`src/rtl/iir_coeff_bank.sv`:
```
// iir_coeff_bank: double-buffered biquad coefficient store.
// Host edits land in the shadow bank; the datapath reads the active bank.
// A swap promotes the shadow on a frame boundary, then the new active set is
// copied back into the shadow so further edits start from the live values.
module iir_coeff_bank #(
    parameter int COEFF_W = 24,
    parameter int N_SECT  = 4,
    parameter int ADDR_W  = 5,
    parameter logic [N_SECT*5*COEFF_W-1:0] INIT_TABLE = {
        24'h31375C, 24'h3EB56E, 24'h25EA25, 24'h3DD8F8, 24'h25EA25,
        24'h1CBBC1, 24'h36A26E, 24'h25EA25, 24'h41835C, 24'h25EA25,
        24'h109A47, 24'h33BC62, 24'h25EA25, 24'h470B14, 24'h25EA25,
        24'h0AD744, 24'h32FD14, 24'h25EA25, 24'h4B38E9, 24'h25EA25}
) (
    input  logic               clk,
    input  logic               rst_n,
    input  logic               wr_valid,
    output logic               wr_ready,
    input  logic [ADDR_W-1:0]  wr_addr,
    input  logic [COEFF_W-1:0] wr_data,
    output logic               wr_err,
    input  logic               rd_en,
    input  logic [ADDR_W-1:0]  rd_addr,
    output logic [COEFF_W-1:0] rd_data,
    output logic               rd_valid,
    input  logic               swap_req,
    input  logic               frame_start,
    output logic               swap_pending,
    output logic               swap_done,
    output logic               bank_sel
);

    localparam int N_ENT = N_SECT * 5;
    localparam logic [ADDR_W:0]   N_ENT_W  = (ADDR_W+1)'(N_ENT);
    localparam logic [ADDR_W-1:0] LAST_IDX = ADDR_W'(N_ENT - 1);

    typedef enum logic [1:0] {IDLE, PENDING, COPY} state_t;

    state_t              state_reg;
    logic [ADDR_W-1:0]   idx_reg;
    logic                bank_sel_reg;
    logic                wr_ready_reg;
    logic                wr_err_reg;
    logic                swap_pending_reg;
    logic                swap_done_reg;
    logic                rd_valid_reg;
    logic [COEFF_W-1:0]  rd_data_reg;

    logic [COEFF_W-1:0]  bank0 [N_ENT];
    logic [COEFF_W-1:0]  bank1 [N_ENT];

    logic wr_fire;
    logic wr_in_range;
    logic rd_in_range;
    logic copying;

    assign wr_fire     = wr_valid && wr_ready_reg;
    assign wr_in_range = {1'b0, wr_addr} < N_ENT_W;
    assign rd_in_range = {1'b0, rd_addr} < N_ENT_W;
    assign copying     = (state_reg == COPY);

    // Per-entry storage. The shadow bank is the one bank_sel does not point at;
    // it takes either a host write or, during copy-back, the active entry.
    // Host writes and copy-back never coincide because wr_ready is low in COPY.
    for (genvar gi = 0; gi < N_ENT; gi++) begin : gen_ent
        logic [COEFF_W-1:0] e0_reg;
        logic [COEFF_W-1:0] e1_reg;
        logic               hit;

        assign hit = (wr_fire && wr_in_range && (wr_addr == ADDR_W'(gi))) ||
                     (copying && (idx_reg == ADDR_W'(gi)));

        // Shadow entry update from host write or copy-back
        always_ff @(posedge clk or negedge rst_n) begin
            if (!rst_n) begin
                e0_reg <= INIT_TABLE[gi*COEFF_W +: COEFF_W];
                e1_reg <= INIT_TABLE[gi*COEFF_W +: COEFF_W];
            end else if (hit) begin
                if (bank_sel_reg)
                    e0_reg <= copying ? e1_reg : wr_data;
                else
                    e1_reg <= copying ? e0_reg : wr_data;
            end
        end

        assign bank0[gi] = e0_reg;
        assign bank1[gi] = e1_reg;
    end

    // Swap control: IDLE -> (PENDING) -> COPY -> IDLE, with registered flags
    always_ff @(posedge clk or negedge rst_n) begin
        if (!rst_n) begin
            state_reg        <= IDLE;
            idx_reg          <= '0;
            bank_sel_reg     <= 1'b0;
            wr_ready_reg     <= 1'b1;
            swap_pending_reg <= 1'b0;
            swap_done_reg    <= 1'b0;
        end else begin
            swap_done_reg <= 1'b0;
            case (state_reg)
                IDLE: begin
                    if (swap_req) begin
                        wr_ready_reg <= 1'b0;
                        if (frame_start) begin
                            bank_sel_reg <= ~bank_sel_reg;
                            idx_reg      <= '0;
                            state_reg    <= COPY;
                        end else begin
                            swap_pending_reg <= 1'b1;
                            state_reg        <= PENDING;
                        end
                    end
                end
                PENDING: begin
                    if (frame_start) begin
                        bank_sel_reg     <= ~bank_sel_reg;
                        swap_pending_reg <= 1'b0;
                        idx_reg          <= '0;
                        state_reg        <= COPY;
                    end
                end
                COPY: begin
                    if (idx_reg == LAST_IDX) begin
                        state_reg     <= IDLE;
                        wr_ready_reg  <= 1'b1;
                        swap_done_reg <= 1'b1;
                        idx_reg       <= '0;
                    end else begin
                        idx_reg <= idx_reg + ADDR_W'(1);
                    end
                end
                default: begin
                    state_reg        <= IDLE;
                    wr_ready_reg     <= 1'b1;
                    swap_pending_reg <= 1'b0;
                end
            endcase
        end
    end

    // Flag a dropped write whose address falls outside the table
    always_ff @(posedge clk or negedge rst_n) begin
        if (!rst_n)
            wr_err_reg <= 1'b0;
        else
            wr_err_reg <= wr_fire && !wr_in_range;
    end

    // Registered read of the active bank; data holds when no strobe
    always_ff @(posedge clk or negedge rst_n) begin
        if (!rst_n) begin
            rd_data_reg  <= '0;
            rd_valid_reg <= 1'b0;
        end else begin
            rd_valid_reg <= rd_en;
            if (rd_en) begin
                if (!rd_in_range)
                    rd_data_reg <= '0;
                else if (bank_sel_reg)
                    rd_data_reg <= bank1[rd_addr];
                else
                    rd_data_reg <= bank0[rd_addr];
            end
        end
    end

    assign wr_ready     = wr_ready_reg;
    assign wr_err       = wr_err_reg;
    assign rd_data      = rd_data_reg;
    assign rd_valid     = rd_valid_reg;
    assign swap_pending = swap_pending_reg;
    assign swap_done    = swap_done_reg;
    assign bank_sel     = bank_sel_reg;

endmodule

```
`config.mk`:
```
export PLATFORM = asap7
export DESIGN_NAME = iir_coeff_bank
export DESIGN_NICKNAME = d
export VERILOG_FILES = /design/src/rtl/iir_coeff_bank.sv
export SDC_FILE = /design/constraint.sdc
export NUM_CORES = 2
export LEC_CHECK = 0
export ABC_AREA = 1
export BUFFER_PORTS_ARGS = -buffer_cell BUFx2_ASAP7_75t_R
export CORE_MARGIN = 0.75
export CORE_UTILIZATION = 58
export CORNER = TC
export DETAILED_ROUTE_END_ITERATION = 10
export PLACE_DENSITY = 0.91
export REMOVE_ABC_BUFFERS = 1
export SLEW_MARGIN = 20
export SYNTH_ARGS = -nofsm -noshare
export SYNTH_HDL_FRONTEND = slang
export SYNTH_SLANG_ARGS = --single-unit
```
`constraint.sdc`:
```
# times in ps, capacitances in fF
create_clock -name clk -period 290 [get_ports clk]
set_input_delay 29 -clock clk [delete_from_list [all_inputs] [get_ports clk]]
set_output_delay 29 -clock clk [all_outputs]
set_load 1 [all_outputs]
```
==> results.md <==
Layout:
- The net count of the finished layout is roughly 9100.
- The post-route netlist has approximately 16% of its cells at a drive strength greater than 1.
- The repair_antennas step left the layout with diodes totalling 0.
- The library cells used most frequently in the layout, excluding fill and tap cells, are AO21x1_ASAP7_75t_R, INVx1_ASAP7_75t_R, DFFASRHQNx1_ASAP7_75t_R, TIEHIx1_ASAP7_75t_R, NAND2x1_ASAP7_75t_R.
- After the flow finishes, the layout carries non-filler instances totaling roughly 9500.
- Fill cells in the final layout number ~5300.
- At the end of the flow the core is filled with cells to approximately two thirds.
- The leading cell type in the layout, fill and taps excluded is AO21x1_ASAP7_75t_R.
- The area growth from synthesis to layout is 16.12%.

Pwr:
- Dividing total power by cell area gives a power density of between 15000 and 20000 mW/mm².
- The part of the power in the clock network is approximately 17%.
- The proportion of total power due to net switching is approximately 45%.
- In this run the static leakage power is between 0.9 and 1 µW.
- The part of the total power dissipated in combinational logic is between 50% and 60%.
- The net switching component of the power is roughly 8500 µW.
- Per report_power, the sequential group accounts for 28.9% of the total.
- The largest voltage drop on the vdd net is 8956 µV.
- Internal power comes to 10500 µW.

Synth:
- For this run, the number of Yosys warnings is 1.
- The netlist uses 33 different library cells.
- After synthesis, the cell types taking the most area are DFFASRHQNx1_ASAP7_75t_R, AO21x1_ASAP7_75t_R, OAI21x1_ASAP7_75t_R.
- The largest total area in the synthesized netlist belongs to DFFASRHQNx1_ASAP7_75t_R.
- The flip-flop and latch count after synthesis is 997.
- After synthesis, the mean cell area works out to about 0.13 µm².
- Synthesis handed over a netlist of a little under 8000 instances.
- After synthesis, flip-flops and latches occupy approximately 39% of the total area.
- The netlist area before placement is 979.4 µm².
- In this run the biggest area consumer among cell types represents between 30% and 40% of the synthesized area.

Die:
- From bottom edge to top edge, the die measures 42.59 µm.
- Row generation in the floorplan step produced about 150 rows.
- The die footprint is approximately 0.0018 mm².
- The boundary pin count is 70.
- From left edge to right edge, the die measures roughly 43 µm.
- The initial utilization of the core area, before any placement, comes to ~59%.
- The core region is between 0.0015 and 0.002 mm².

Hold path:
- The worst hold path belongs to the class input pin to flop.
- The worst hold path depth is 6.

Drt:
- For this block, the initial DRC count from the detailed router was approximately 2500.
- The total DRC errors in the routed layout is 0.
- Dividing the detail-routed via count by the number of cells gives approximately 8.6.
- The pre-antenna-repair detailed-routing pass consisted of 5 iterations.
- Wires add up to 30.55 mm.
- Dividing the detail-routed wire length by the instance count gives 3.217 µm.
- Summing over every cut layer, the via total after detailed routing is approximately 82000.
- The number of routed nets with antenna violations is 0.

GRT:
- The total grt overflow is 0.
- After global routing, the most crowded layer is M3.
- The M2 demand-to-capacity share in global routing is between 30% and 40%.
- For this run, global-route usage on M4 was measured as between 7 and 8%.
- In the global route stage, overall resource usage came out at 17.73%.
- The global routing usage on M3 is between 30 and 40%.
- The number of global-route vias before repair is 69943.
- The pin count of the biggest net entering global routing is about 80.
- The first global-routing pass estimated 40.56 mm of wire.

STA:
- The final period demand of the worst path is about 370 ps.
- The share of the cycle needed by the critical path after routing is 125.9%.
- Setup repair after global routing could not meet its margin everywhere.
- The final count of pins violating max slew is 0.
- After layout, the worst setup slack is -75.14 ps.
- The maximum frequency from static timing analysis is around 2700 MHz.
- In the final timing run, aggregate negative setup slack is -48413 ps.
- The post-route clock skew is about 19 ps.
- The worst max-slew margin expressed relative to the limit is under 10%.
- The transition at the pin with the smallest max-transition slack is 292.2 ps.
- The final number of setup-violating endpoints is between 900 and 1000.
- The number of hold violations in the final report is 0.

CTS:
- Counting every sink on the clock net gives roughly 1000.
- Counting the buffers created by CTS gives between 50 and 60.
- The cell at the root of the clock tree is BUFx8_ASAP7_75t_R.
- The longest clock path from root to sink contains 3 buffers.
- For the worst-skew pair, the clock arrives at the later sink with an insertion delay of 120 ps.
- The CTS tree is built.
- The deepest level of the CTS H-tree is 2.
- The clock-pin transition on the worst setup and hold timing paths is around 21 ps.

Placement:
- The congestion estimate from routability-driven global placement came to roughly 0.62.
- Detailed placement ended at an HPWL of between 15 and 20 mm.
- The count of buffers added on input and output ports is approximately 70.
- The cell count after placement is 9133.

Critical path:
- The path type of the worst setup path is flop to flop.
- The type of element launching the critical path is a flop.
- At the worst endpoint, the required time is roughly 380 ps.
- The endpoint type of the worst setup path is a flop.
- Of all nets on the critical path, the largest fanout is 73.
- At the worst endpoint, the arrival time is roughly 450 ps.
- The number of cells on the worst reg-to-reg path is 6.

Status:
- The flow ran to the end, but the final reports show violations.
- The final reports fail on setup timing.

Job:
- The total of max-cap violations is 0.
per-stage QoR:
stage	area, µm²	hold slack (ps)	setup slack, ps	power, µW
2_1_floorplan	969.7	2.332	-2447	10380
3_3_place_gp	1061	55.88	-28.05	13850
3_5_place_dp	1061	56.67	-29.10	14070
4_1_cts	1117	1.231	-38.75	18000
5_1_grt	1137	6.324	-75.59	19270
6_report	1137	9.158	-75.14	18990
synthesized netlist by cell type (all sizes together):
| cell | number |
|---|---|
| AND2 | 171 |
| AO32 | 2 |
| AND4 | 1 |
| OAI22 | 1 |
| AOI211 | 53 |
| OA211 | 1 |
| TIEHI | 1 |
| INV | 1021 |
| NAND3 | 27 |
| DFFASRHQN | 997 |
| AOI21 | 680 |
| AOI22 | 9 |
| OAI21 | 802 |
| BUF | 661 |
| XOR2 | 2 |
| AO21 | 1314 |
| OA21 | 55 |
| AND3 | 10 |
| OR3 | 192 |
| NOR2 | 881 |
| NAND2 | 877 |
repair_timing:
action | CTS | global route
pin swaps | 51 | 82
hold buffers | 50 | 1
setup buffers | 58 | 68
cloned | 55 | 37
endpoints found under the setup margin | 981 | 987
hold endpoints to repair | 878 | 1
gates resized for setup | 314 | 190
path summary, 6_finish.rpt:
| check | from | slack (ps) | to |
|---|---|---|---|
| max | bank_sel$_DFFE_PN0P_ | -75 | gen_ent[16].e0_reg[10]$_DFFE_PN0P_ |
| min | rd_addr[4] | 9 | rd_data[7]$_DFFE_PN0P_ |
| max reg2reg | bank_sel$_DFFE_PN0P_ | -75 | gen_ent[16].e0_reg[10]$_DFFE_PN0P_ |
| min reg2reg | gen_ent[7].e0_reg[19]$_DFFE_PN0P_ | 56 | gen_ent[7].e0_reg[19]$_DFFE_PN0P_ |
| max in group asynchronous | rst_n | 99 | gen_ent[1].e1_reg[5]$_DFFE_PN1P_ |
| min in group asynchronous | rst_n | 11 | gen_ent[2].e0_reg[3]$_DFFE_PN0P_ |
power groups by stage:
stage	registers, µW	logic, µW	clock network (µW)
6_report	5490	10300	3220
5_1_grt	5520	10500	3280
3_3_place_gp	5470	8380	0
3_5_place_dp	5500	8570	0
4_1_cts	5430	9420	3150
2_1_floorplan	5150	5230	0
final cells by class:
type                    count  area, µm²  share of cell area (%)
multi-input cells        5078      508.8                   44.74
flip-flops and latches    997      377.9                   33.23
repair buffers            920      125.4                   11.03
inverters                1021      45.43                   3.994
tie cells                 997      43.61                   3.834
clock buffers              84      22.12                   1.945
well taps                 378      11.02                  0.9691
clock inverters            19      2.508                  0.2205
repair inverters            3     0.5249                 0.04615
cell families (layout without fill, tap and decap cells):
| kind of cell | count (synthesis) | after routing | synth area share, % |
|---|---|---|---|
| other | 1 | 997 | 0.004466 |
| AND/OR/NAND/NOR | 2159 | 2159 | 20.26 |
| flip-flops | 997 | 997 | 38.59 |
| XOR/XNOR | 2 | 2 | 0.03275 |
| AO/OA/AOI/OAI | 2917 | 2917 | 31.09 |
| buffers and inverters | 1682 | 2047 | 10.02 |
metal layers:
| metal | wire length, µm | vias to the layer above |
|---|---|---|
| M3 | 15170 | 11211 |
| M4 | 6703 | 1660 |
| M7 | 16 | - |
| M1 | - | 26483 |
| M2 | 6658 | 42210 |
| M5 | 1917 | 100 |
| M6 | 86 | 6 |
critical path, cell delays in order, from the launching register on:
cell and delay [ps]:
DFFASRHQNx1_ASAP7_75t_R 69, BUFx3_ASAP7_75t_R 26, BUFx3_ASAP7_75t_R 23, BUFx6f_ASAP7_75t_R 32, BUFx24_ASAP7_75t_R 45, OR3x1_ASAP7_75t_R 57
NAND2x1_ASAP7_75t_R 16
Note: power is estimated with default switching activity, not from simulation.
